File: src/rtl/booth_mult_32_pkg.sv
// Shared definitions for the radix-2 Booth multiplier: widths, FSM state
// encodings and the Booth recode helper.
package booth_mult_32_pkg;

    localparam int WIDTH = 32;
    localparam int ITERS = 32;
    localparam int CNT_W = 6;

    localparam logic [1:0] IDLE = 2'd0;
    localparam logic [1:0] RUN  = 2'd1;
    localparam logic [1:0] DONE = 2'd2;

    typedef enum logic [1:0] {
        BOOTH_NOP = 2'd0,
        BOOTH_ADD = 2'd1,
        BOOTH_SUB = 2'd2
    } booth_op_t;

    // {Q[0], q_1}: 01 -> +M, 10 -> -M, 00/11 -> nothing
    function automatic booth_op_t booth_recode(input logic q0, input logic q_1);
        case ({q0, q_1})
            2'b01:   return BOOTH_ADD;
            2'b10:   return BOOTH_SUB;
            default: return BOOTH_NOP;
        endcase
    endfunction

endpackage

File: src/rtl/booth_mult_32_step.sv
// One Booth iteration (combinational) plus the 32-bit carry-select adder it
// uses.
//
// csa_32 ports:
//   a, b   in  32  addends
//   ci     in  1   carry in
//   s      out 32  sum
//   ovf    out 1   signed overflow of a + b + ci
//
// booth_step ports:
//   a         in  32  accumulator (upper half of P)
//   m         in  32  multiplicand
//   q0, q_1   in  1   recode pair {Q[0], q_1}
//   a_next    out 32  accumulator after add and arithmetic shift
//   shift_in  out 1   bit shifted into Q[31]
//   q_1_next  out 1   next q_1 (old Q[0])

module csa_32 (
    input  logic [31:0] a,
    input  logic [31:0] b,
    input  logic        ci,
    output logic [31:0] s,
    output logic        ovf
);
    logic [8:0] lo;
    logic [3:0] c;

    assign lo    = {1'b0, a[7:0]} + {1'b0, b[7:0]} + {8'd0, ci};
    assign s[7:0] = lo[7:0];
    assign c[0]   = lo[8];

    // Upper blocks precompute both carry-in cases and select on the
    // incoming block carry.
    for (genvar g = 1; g < 4; g++) begin : g_blk
        logic [8:0] s0;
        logic [8:0] s1;
        assign s0 = {1'b0, a[g*8 +: 8]} + {1'b0, b[g*8 +: 8]};
        assign s1 = {1'b0, a[g*8 +: 8]} + {1'b0, b[g*8 +: 8]} + 9'd1;
        assign s[g*8 +: 8] = c[g-1] ? s1[7:0] : s0[7:0];
        assign c[g]        = c[g-1] ? s1[8]   : s0[8];
    end

    // Carry into bit 31 is recovered as a^b^s at that bit.
    assign ovf = c[3] ^ (a[31] ^ b[31] ^ s[31]);
endmodule

module booth_step
    import booth_mult_32_pkg::*;
(
    input  logic [31:0] a,
    input  logic [31:0] m,
    input  logic        q0,
    input  logic        q_1,
    output logic [31:0] a_next,
    output logic        shift_in,
    output logic        q_1_next
);
    booth_op_t   op;
    logic [31:0] addend;
    logic        ci;
    logic [31:0] sum;
    logic        ovf;
    logic        sgn;

    assign op = booth_recode(q0, q_1);

    always_comb begin
        addend = '0;
        ci     = 1'b0;
        case (op)
            BOOTH_ADD: addend = m;
            BOOTH_SUB: begin
                addend = ~m;
                ci     = 1'b1;
            end
            default: ;
        endcase
    end

    csa_32 u_csa (
        .a   (a),
        .b   (addend),
        .ci  (ci),
        .s   (sum),
        .ovf (ovf)
    );

    // The 33-bit true sum's sign; keeps M = 0x80000000 exact.
    assign sgn      = sum[31] ^ ovf;
    assign a_next   = {sgn, sum[31:1]};
    assign shift_in = sum[0];
    assign q_1_next = q0;
endmodule

File: src/rtl/booth_mult_32.sv
// Multi-cycle 32x32 signed radix-2 Booth multiplier, low-word result plus
// overflow flag, start/ready handshake.
//
// Ports:
//   clock           in  1   rising-edge clock
//   reset           in  1   async active-high reset
//   ctrl_MULT       in  1   start pulse, operands sampled the same cycle
//   data_operandA   in  32  multiplicand
//   data_operandB   in  32  multiplier
//   data_result     out 32  product[31:0], held until next completion
//   data_exception  out 1   product does not fit in 32 signed bits
//   data_resultRDY  out 1   one-cycle pulse when the result updates
//   busy            out 1   high while iterating
//
// state | meaning
// IDLE  | waiting for ctrl_MULT
// RUN   | one Booth iteration per clock, 32 total
// DONE  | result valid pulse; ctrl_MULT here restarts immediately

module booth_mult_32
    import booth_mult_32_pkg::*;
(
    input  logic        clock,
    input  logic        reset,
    input  logic        ctrl_MULT,
    input  logic [31:0] data_operandA,
    input  logic [31:0] data_operandB,
    output logic [31:0] data_result,
    output logic        data_exception,
    output logic        data_resultRDY,
    output logic        busy
);
    logic [1:0]       state;
    logic [CNT_W-1:0] count;
    logic [31:0]      m_reg;
    logic [31:0]      a_reg;
    logic [31:0]      q_reg;
    logic             q_1_reg;

    logic [31:0] a_next;
    logic        shift_in;
    logic        q_1_next;
    logic [31:0] q_next;
    logic        last;

    booth_step u_step (
        .a        (a_reg),
        .m        (m_reg),
        .q0       (q_reg[0]),
        .q_1      (q_1_reg),
        .a_next   (a_next),
        .shift_in (shift_in),
        .q_1_next (q_1_next)
    );

    assign q_next = {shift_in, q_reg[31:1]};
    assign last   = (state == RUN) && (count == CNT_W'(ITERS - 1));
    assign busy   = (state == RUN);

    always_ff @(posedge clock or posedge reset) begin
        if (reset) begin
            state          <= IDLE;
            count          <= '0;
            m_reg          <= '0;
            a_reg          <= '0;
            q_reg          <= '0;
            q_1_reg        <= 1'b0;
            data_result    <= '0;
            data_exception <= 1'b0;
            data_resultRDY <= 1'b0;
        end else begin
            data_resultRDY <= 1'b0;
            case (state)
                IDLE, DONE: begin
                    if (ctrl_MULT) begin
                        m_reg   <= data_operandA;
                        a_reg   <= '0;
                        q_reg   <= data_operandB;
                        q_1_reg <= 1'b0;
                        count   <= '0;
                        state   <= RUN;
                    end else begin
                        state <= IDLE;
                    end
                end
                RUN: begin
                    a_reg   <= a_next;
                    q_reg   <= q_next;
                    q_1_reg <= q_1_next;
                    count   <= count + 1'b1;
                    // Outputs are captured from the final shift so they are
                    // valid throughout the DONE cycle.
                    if (last) begin
                        state          <= DONE;
                        data_resultRDY <= 1'b1;
                        data_result    <= q_next;
                        data_exception <= (a_next != {32{shift_in}});
                    end
                end
                default: state <= IDLE;
            endcase
        end
    end
endmodule

File: config.mk
export PLATFORM = ihp-sg13g2
export DESIGN_NAME = booth_mult_32
export DESIGN_NICKNAME = d
export VERILOG_FILES = /design/src/rtl/booth_mult_32_pkg.sv /design/src/rtl/booth_mult_32_step.sv /design/src/rtl/booth_mult_32.sv
export SDC_FILE = /design/constraint.sdc
export NUM_CORES = 1
export LEC_CHECK = 0
export BUFFER_PORTS_ARGS = -buffer_cell sg13g2_buf_2
export CORE_MARGIN = 24
export CORE_UTILIZATION = 45
export DETAILED_ROUTE_END_ITERATION = 8
export GPL_TIMING_DRIVEN = 0
export HOLD_SLACK_MARGIN = 0.02
export PLACE_DENSITY = 0.67
export SLEW_MARGIN = 25
export SYNTH_ARGS = -nofsm -noshare
export SYNTH_HDL_FRONTEND = slang
export SYNTH_SLANG_ARGS = --single-unit
File: constraint.sdc
create_clock -name clock -period 3.25 [get_ports clock]
set_input_delay 0.8125 -clock clock [delete_from_list [all_inputs] [get_ports clock]]
set_output_delay 0.8125 -clock clock [all_outputs]
set_load 0.05 [all_outputs]
==> summary.md, run 1 <==
| Metric | Value |
|---|---|
| Status | complete, but fails checks |
| Failing checks | max-fanout violations |
| Leak pwr | 1130 nW |
| CP startpoint kind | flop |
| Vias in the first global route | 8812 |
| Min Clock Period, post-route | 3.07 ns |
| Metal2 WL | 20600 microns |
| Global placement routability congestion | 0.483 |
| Hold endpoint | state[1]$_DFFE_PP0P_ |
| Pre-CTS setup slack | -0.785 ns |
| Synth area leader | dfrbpq_1 |
| Initial DRC count | 631 |
| DR WL/cell | 28.4 microns |
| Worst-Margin Slew | 0.338 ns |
| First-pass GRT wire length | 60600 microns |
| Max-fanout violation count | 1 |
| Tap cell count | 0 |
| Skew-Pair Late Insertion Delay | 0.37 ns |
| Top cell type's share of synthesized area | 0.406 |
| Core area | 36500 sq um |
| Post-DP Area | 18300 sq um |
| Highest clock rate | 325 MHz |
| Syn-to-layout area delta | 22.1% |
| Max cap viols | 0 |
| Min-delay worst type | flop to flop |
| Cell row count | 50 |
| # port buffers | 101 |
| Clk_skew | 0.0155 ns |
| Worst rel slew slack | 0.865 |
| Final nets | 1459 |
| Worst reg-to-reg path cell count | 23 |
| Worst path required time | 3.48 ns |
| Cell Area, Synth | 16800 sq um |
| Worst reg2reg path endpoint | data_exception$_DFFE_PP0P_ |
| Inserted Diodes | 0 |
| Syn Area/Cell | 15.1 sq um |
| Root Driver | buf_8 |
| Unique cell type count in the Yosys netlist | 41 |
| Routed wl Metal4 | 1810 microns |
| CTS Hold Bufs | 0 |
| Post-synthesis sequential area ratio | 0.406 |
| Final Hold Vio Count | 0 |
| Worst path buffer plus inverter count | 10 |
| Crit Path Max Fanout | 8 |
| Top Layer Used | Metal5 |
| Die ar. | 58100 sq um |
| Syn Nets | 1181 |
| Reg-to-Reg Start | q_1_reg$_DFFE_PP0P_ |
| Routed wire length | 39800 microns |
| Pin count of the biggest net entering global routing | 17 |
| CTS tree | built |
| Period utilization | 0.945 |
| Pwr dens | 521 nW/um^2 |
| H-tree lvl count | 5 |
| Tot Pwr | 0.0107 W |
| FF-to-FF setup slack | 0.18 ns |
| Cell family with most CP delay | buffers and inverters |
| Synth warn | 1 |
| Area contributors post-synth | dfrbpq_1, mux2_1, o21ai_1 |
| Via count | 8981 |
| Flop and latch count out of synthesis | 139 |
| Routed Antenna Nets | 0 |
| Final-report setup violation count | 0 |
| Die Width | 241 microns |
| Post-route cell area | 20500 sq um |
| Total gr overflow | 0 |
| Initial antenna violation count | 0 |
| Share of cells above drive strength 1 | 0.171 |
| Vias/cell | 6.41 |
| Final setup margin | 0.178 ns |
| CP peak stage delay | 0.31 ns |
| Chip Height | 241 microns |
| Tot GR Track Use | 0.0891 |
| CTS Buf Count | 49 |
| Initial Util | 0.460 |
| Final-report max-slew violation count | 0 |
| DR pass1 iterations | 5 |
| Bufs on Longest Clock Path | 3 |
| Worst path slowest cell | a221oi_1 |
| Synth Flop Type | dfrbpq_1 |
| Clock transition at path regs | 0.03 ns |
| Cells after Synth | 1114 |
| Worst EP arrival | 3.30 ns |
| Cell mode on critical path | buf_8 |
| Worst setup EP type | flop |
| Post-DP HPWL | 30300 microns |
| Crit Path Class | flop to flop |
| Metal3 Wirelength | 17400 microns |
| VDD IR-drop max | 0.0102 V |
| Hold Path Stages | 1 |
| Worst path cell trace | buf_8, buf_4, buf_8, buf_8, buf_4, buf_8, buf_2, buf_4, nand2_1, o21ai_1, or2_1, and2_1, nand2_1, mux2_1, o21ai_1, buf_4, buf_8, nand2_2, xor2_1, or3_1, or4_1, a221oi_1, a21oi_1 |
| Setup TNS | 0 ns |
| Hold wc startpoint | count[5]$_DFFE_PP0P_ |
| # IOs | 102 |
| CTS sink cnt | 139 |
| DRC | 0 |
-- cell usage after synthesis (31+ instances only) --
cell      count
nor2_1       67
buf_1        78
o21ai_1     118
xnor2_1      58
inv_1        37
nand2b_1     31
a21oi_1      69
nand2_1     111
a22oi_1      43
mux2_1       62
and2_1       51
dfrbpq_1    139
-- metal layers --
layer	GRT usage	up-vias
Metal1	-	4508
Metal2	0.219	4201
Metal3	0.142	262
Metal4	0.00291	10
Metal5	0	-
-- cells in the final DEF (no fill, tap or decap), drive strengths merged, types with 6 or more instances in the layout --
cell and count:
inv 50, o21ai 118, nand2b 32, a21oi 70
nor4 6, a21o 15, xor2 22, dfrbpq 139
and2 51, nand3b 14, a22oi 43, nor3 15
or2 14, or4 7, or3 15, nand4 12
a221oi 22, buf 384, mux2 64, and3 10
nand3 29, xnor2 58, nand2 112, nor2 68
nor2b 27
-- power by group --
group	total, W	internal [W]	switching, W
registers	0.00363	0.00336	0.000278
logic	0.00492	0.00213	0.00279
clock network	0.00212	0.00147	0.000652
total	0.0107	0.00695	0.00372
-- how the worst max path moves through the flow --
stage	from	to	slack, ns	depth (start not counted)
global placement	q_1_reg$_DFFE_PP0P_	data_exception$_DFFE_PP0P_	0.03	17
finish	q_1_reg$_DFFE_PP0P_	data_exception$_DFFE_PP0P_	0.18	23
detailed placement	q_1_reg$_DFFE_PP0P_	data_exception$_DFFE_PP0P_	-0.78	22
floorplan	m_reg[8]$_DFFE_PP0P_	data_exception$_DFFE_PP0P_	0.69	18
global route	q_1_reg$_DFFE_PP0P_	data_exception$_DFFE_PP0P_	-0.03	23
CTS	q_reg[0]$_DFFE_PP0P_	data_exception$_DFFE_PP0P_	0.01	23
-- repair_timing --
action	in CTS	in global routing
setup buffers	13	33
setup endpoints to repair	15	4
gates resized for setup	34	37
pin swaps	13	28
-- cell families (layout without fill, tap and decap cells) --
group	count (synthesis)	count (layout)	synth area share
mux	65	65	0.0717
simple gates	415	415	0.220
xor+xnor	80	80	0.0692
buf+inv	147	434	0.0730
flops	139	139	0.406
compound gates	268	268	0.160
-- final cells by class --
type	count	area, sq um
plain buffers	107	1040
clock buffers	49	1500
clock inverters	11	59.9
fillers	2021	16000
inverters	39	225
multi-input cells	828	8820
flip-flops and latches	139	6810
repair buffers	228	2030
-- metrics by stage --
stage          std cells  hold WS (ns)   util
2_1_floorplan       1114         0.257      -
3_3_place_gp        1215         0.267  0.485
3_5_place_dp        1296         0.274  0.501
4_1_cts             1369         0.264  0.550
5_1_grt             1401         0.283  0.562
6_report            1401         0.280  0.562
-- worst register-to-register path, delay by kind of cell, from the launching register on --
kind            cells  stage delay [ns]
compound gates      4             0.70
xor+xnor            1             0.12
buf+inv            10             0.98
flops               1             0.19
mux                 1             0.12
simple gates        7             0.82
Power figures use the tool's default switching activity.
==> run 2, diff against run 1 <==
--- a/config.mk
+++ b/config.mk
@@ -6,12 +6,14 @@
 export NUM_CORES = 1
 export LEC_CHECK = 0
 export BUFFER_PORTS_ARGS = -buffer_cell sg13g2_buf_2
+export CAP_MARGIN = 20
 export CORE_MARGIN = 24
 export CORE_UTILIZATION = 45
 export DETAILED_ROUTE_END_ITERATION = 8
 export GPL_TIMING_DRIVEN = 0
 export HOLD_SLACK_MARGIN = 0.02
 export PLACE_DENSITY = 0.67
+export RECOVER_POWER = 100
 export SLEW_MARGIN = 25
 export SYNTH_ARGS = -nofsm -noshare
 export SYNTH_HDL_FRONTEND = slang
==> summary.md, run 2 (synthesis gave the netlist of run 1 again) <==
| Metric | Value |
|---|---|
| Status | complete, but fails checks |
| Failing checks | max-fanout violations |
| Post-DP Area | 18300 sq um |
| Final-report setup violation count | 0 |
| Chip Height | 241 microns |
| Initial antenna violation count | 0 |
| Worst setup EP type | flop |
| Post-DP HPWL | 30300 microns |
| Root Driver | buf_8 |
| Pwr dens | 521 nW/um^2 |
| Crit Path Class | flop to flop |
| Metal3 Wirelength | 17300 microns |
| Setup TNS | 0 ns |
| Final Util | 0.560 |
| Tot GR Track Use | 0.0891 |
| Metal2 WL | 20800 microns |
| Leak pwr | 1140 nW |
| Vias/cell | 6.39 |
| Pin count of the biggest net entering global routing | 17 |
| Period utilization | 0.948 |
| Syn-to-layout area delta | 21.7% |
| Max-fanout violation count | 1 |
| Final-report max-slew violation count | 0 |
| Skew-Pair Late Insertion Delay | 0.37 ns |
| Commonest non-fill, non-tap cell in the layout | buf_1 |
| H-tree lvl count | 5 |
| FF-to-FF setup slack | 0.17 ns |
| Routed wl Metal4 | 1670 microns |
| CTS Buf Count | 49 |
| CTS sink cnt | 139 |
| Tap cell count | 0 |
| Die ar. | 58100 sq um |
| Min-delay worst type | flop to flop |
| Cell row count | 50 |
| Worst-Margin Slew | 0.359 ns |
| Routed wire length | 39800 microns |
| Post-route cell area | 20400 sq um |
| Reg-to-Reg Start | q_1_reg$_DFFE_PP0P_ |
| Clock transition at path regs | 0.03 ns |
| CTS tree | built |
| Crit Path Max Fanout | 8 |
| Global placement routability congestion | 0.483 |
| Core area | 36500 sq um |
| Commonest non-fill, non-tap cells in the layout | buf_1, dfrbpq_1, o21ai_1 |
| Pre-CTS setup slack | -0.785 ns |
| Vias in the first global route | 8812 |
| CP startpoint kind | flop |
| Min Clock Period, post-route | 3.08 ns |
| Clk_skew | 0.0155 ns |
| First-pass GRT wire length | 60600 microns |
| Hold endpoint | state[1]$_DFFE_PP0P_ |
| Tot Pwr | 0.0106 W |
| Final setup margin | 0.170 ns |
| Routed Antenna Nets | 0 |
| Initial DRC count | 627 |
| # port buffers | 101 |
| Share of cells above drive strength 1 | 0.143 |
| Worst path required time | 3.48 ns |
| CTS Hold Bufs | 0 |
| DRC | 0 |
| Via count | 8947 |
| Final nets | 1459 |
| Worst reg-to-reg path cell count | 23 |
| DR WL/cell | 28.4 microns |
| Hold wc startpoint | count[5]$_DFFE_PP0P_ |
| Worst EP arrival | 3.31 ns |
| Max cap viols | 0 |
| # IOs | 102 |
| Highest clock rate | 325 MHz |
| Worst rel slew slack | 0.857 |
| Fillers | 2031 |
| DR pass1 iterations | 5 |
| Beginning of the critical path | q_1_reg$_DFFE_PP0P_ |
| Worst reg2reg path endpoint | data_exception$_DFFE_PP0P_ |
| Final Hold Vio Count | 0 |
| Initial Util | 0.460 |
| VDD IR-drop max | 0.0102 V |
| Bufs on Longest Clock Path | 3 |
| Total gr overflow | 0 |
| Inserted Diodes | 0 |
| Die Width | 241 microns |
| Hold Path Stages | 1 |
==> run 2: metrics by stage <==
stage,hold WS [ns],cells
after floorplan,0.257,1114
after CTS,0.264,1369
final,0.279,1401
after global placement,0.267,1215
after global routing,0.283,1401
after detailed placement,0.274,1296
==> run 2: routing by layer <==
metal,up-vias,global-route usage,share of wire
Metal1,4512,-,-
Metal2,4168,0.219,0.52
Metal3,260,0.142,0.43
Metal4,7,0.00291,0.042
Metal5,-,0,0.0012
==> run 2: repair_timing <==
action | CTS | global route
endpoints found under the setup margin | 15 | 4
setup buffers | 13 | 33
endpoints found under the hold margin | 0 | 0
pin swaps | 13 | 28
gates resized for setup | 34 | 37
==> run 2: area by class of cell <==
type	instances	area [sq um]	share of cell area
flip-flops and latches	139	6810	0.334
inverters	39	223	0.0109
clock inverters	11	59.9	0.00293
clock buffers	49	1500	0.0737
repair buffers	228	1970	0.0965
plain buffers	107	1030	0.0506
multi-input cells	828	8820	0.432
==> run 2: critical path, cell delays in order (launching register included) <==
cell and delay [ns]:
dfrbpq_1 0.19, buf_8 0.07, buf_4 0.13, buf_8 0.10, buf_8 0.08, buf_4 0.10, buf_8 0.09, buf_2 0.08
buf_4 0.11, nand2_1 0.06, o21ai_1 0.17, or2_1 0.14, and2_1 0.12, nand2_1 0.05, mux2_1 0.12, o21ai_1 0.10
buf_4 0.13, buf_8 0.08, nand2_2 0.06, xor2_1 0.12, or3_1 0.17, or4_1 0.21, a221oi_1 0.32, a21oi_1 0.12
==> run 2: power by group <==
group | internal (W) | switching [W]
logic | 0.00210 | 0.00279
clock network | 0.00147 | 0.000652
registers | 0.00336 | 0.000277
total | 0.00693 | 0.00372
==> run 2: worst max path at each step <==
stage | to | slack (ns) | cells after the start
floorplan | data_exception$_DFFE_PP0P_ | 0.69 | 18
global placement | data_exception$_DFFE_PP0P_ | 0.03 | 17
detailed placement | data_exception$_DFFE_PP0P_ | -0.78 | 22
CTS | data_exception$_DFFE_PP0P_ | 0.01 | 23
global route | data_exception$_DFFE_PP0P_ | -0.03 | 23
finish | data_exception$_DFFE_PP0P_ | 0.17 | 23
==> run 3, diff against run 2 <==
--- a/config.mk
+++ b/config.mk
@@ -12,6 +12,7 @@
 export DETAILED_ROUTE_END_ITERATION = 8
 export GPL_TIMING_DRIVEN = 0
 export HOLD_SLACK_MARGIN = 0.02
+export MAX_ROUTING_LAYER = Metal4
 export PLACE_DENSITY = 0.67
 export RECOVER_POWER = 100
 export SLEW_MARGIN = 25
==> summary.md, run 3 (synthesis gave the netlist of run 1 again) <==
| Metric | Value |
|---|---|
| Vias/cell | 6.42 |
| Area of the multi-input gates | 8810 sq um |
| Worst rel slew slack | 0.859 |
| Clock transition at path regs | 0.03 ns |
| Worst EP arrival | 3.31 ns |
| Tap cell count | 0 |
| Worst path buffer plus inverter count | 10 |
| Worst path cell trace | buf_8, buf_4, nor2b_1, buf_4, buf_4, o21ai_1, buf_4, nand3_1, buf_4, a221oi_1, buf_1, buf_1, a22oi_1, a221oi_1, o21ai_1, buf_4, buf_8, a22oi_1, nor2_1, xnor2_1, or4_1, a221oi_1, a21oi_1 |
| Min-delay worst type | flop to flop |
| Worst path slowest cell | a221oi_1 |
| DR WL/cell | 28.4 microns |
| Die ar. | 58100 sq um |
| Clk_skew | 0.0159 ns |
| Pre-CTS setup slack | -0.785 ns |
| CTS Buf Count | 49 |
| Crit Path Max Fanout | 8 |
| Vias in the first global route | 8861 |
| Period utilization | 0.950 |
| Final-report setup violation count | 0 |
| Post-route cell area | 20400 sq um |
| CP peak stage delay | 0.32 ns |
| Initial DRC count | 683 |
| Initial antenna violation count | 0 |
| Commonest non-fill, non-tap cell in the layout | buf_1 |
| Syn-to-layout area delta | 21.7% |
| Share of cells above drive strength 1 | 0.143 |
| Final nets | 1459 |
| DR pass1 iterations | 4 |
| Post-DP HPWL | 30300 microns |
| Cell family with most CP delay | compound AO/OA/AOI/OAI gates |
| Total gr overflow | 0 |
| Initial Util | 0.460 |
| Min Clock Period, post-route | 3.09 ns |
| Hold Path Stages | 1 |
| Dpl cells | 1296 |
| First-pass GRT wire length | 60700 microns |
| CP startpoint kind | flop |
| Die Width | 241 microns |
| Via count | 8998 |
| Fin cells | 1401 |
| Failing checks | max-fanout violations |
| Root Driver | buf_8 |
| CTS sink cnt | 139 |
| Fillers | 2031 |
| Worst reg-to-reg path cell count | 23 |
| CTS Hold Bufs | 0 |
| Skew-Pair Late Insertion Delay | 0.37 ns |
| Highest clock rate | 324 MHz |
| Commonest non-fill, non-tap cells in the layout | buf_1, dfrbpq_1, o21ai_1 |
| Pin count of the biggest net entering global routing | 17 |
| Crit Path Class | flop to flop |
| Worst path depth | 23 |
| Routed wire length | 39800 microns |
| Worst path required time | 3.48 ns |
| Bufs on Longest Clock Path | 3 |
| VDD IR-drop max | 0.0102 V |
| Core area | 36500 sq um |
| DRC | 0 |
| Worst-Margin Slew | 0.353 ns |
| Final Hold Vio Count | 0 |
| # port buffers | 101 |
| Inserted Diodes | 0 |
| Storage element area | 6810 sq um |
| CTS tree | built |
| Chip Height | 241 microns |
| Leak pwr | 1140 nW |
| Global placement routability congestion | 0.595 |
| Final-report max-slew violation count | 0 |
| Max-fanout violation count | 1 |
| H-tree lvl count | 5 |
| Setup TNS | 0 ns |
| Final setup margin | 0.162 ns |
| Status | complete, but fails checks |
| Routed Antenna Nets | 0 |
| Pwr dens | 522 nW/um^2 |
| Max cap viols | 0 |
| # IOs | 102 |
| Worst setup EP type | flop |
| Post-DP Area | 18300 sq um |
| Tot GR Track Use | 0.123 |
| Cell row count | 50 |
| Cell mode on critical path | buf_4 |
[run 3: final cells by class]
cell class,count,area share
multi-input combinational,828,0.432
clock buffer,49,0.0737
buffer,107,0.0507
sequential,139,0.334
timing repair buffer,228,0.0965
clock inverter,11,0.00293
inverter,39,0.0109
[run 3: path summary, 6_finish.rpt]
path | end | slack, ns | startpoint
max in group asynchronous | m_reg[6]$_DFFE_PP0P_ | 1.49 | reset
worst max-delay path | data_exception$_DFFE_PP0P_ | 0.16 | q_1_reg$_DFFE_PP0P_
worst max register to register | data_exception$_DFFE_PP0P_ | 0.16 | q_1_reg$_DFFE_PP0P_
min in group asynchronous | state[1]$_DFFE_PP0P_ | 1.08 | reset
worst min-delay path | state[1]$_DFFE_PP0P_ | 0.28 | count[5]$_DFFE_PP0P_
worst min register to register | state[1]$_DFFE_PP0P_ | 0.28 | count[5]$_DFFE_PP0P_
[run 3: routing by layer]
metal,track usage,up-vias,wire (microns)
Metal1,-,4505,-
Metal2,0.221,4214,20800
Metal3,0.140,279,17500
Metal4,0.00239,0,1530
Metal5,-,-,0
[run 3: what timing repair did]
| action | in CTS | in global routing |
|---|---|---|
| setup buffers | 13 | 33 |
| setup endpoints to repair | 15 | 4 |
| gates cloned | 0 | 0 |
| resized for setup | 34 | 37 |
| pin swaps | 13 | 27 |
[run 3: metrics by stage]
stage	power (W)	hold slack, ns	utilization
global placement	0.00791	0.267	0.485
finish	0.0107	0.276	0.560
detailed placement	0.00816	0.274	0.501
global route	0.0113	0.278	0.560
floorplan	0.00701	0.257	-
CTS	0.0104	0.264	0.550
[run 3: report_power, final]
| group | internal [W] | switching (W) |
|---|---|---|
| sequential | 0.00336 | 0.000278 |
| clock | 0.00147 | 0.000655 |
| combinational | 0.00210 | 0.00279 |
| total | 0.00693 | 0.00373 |
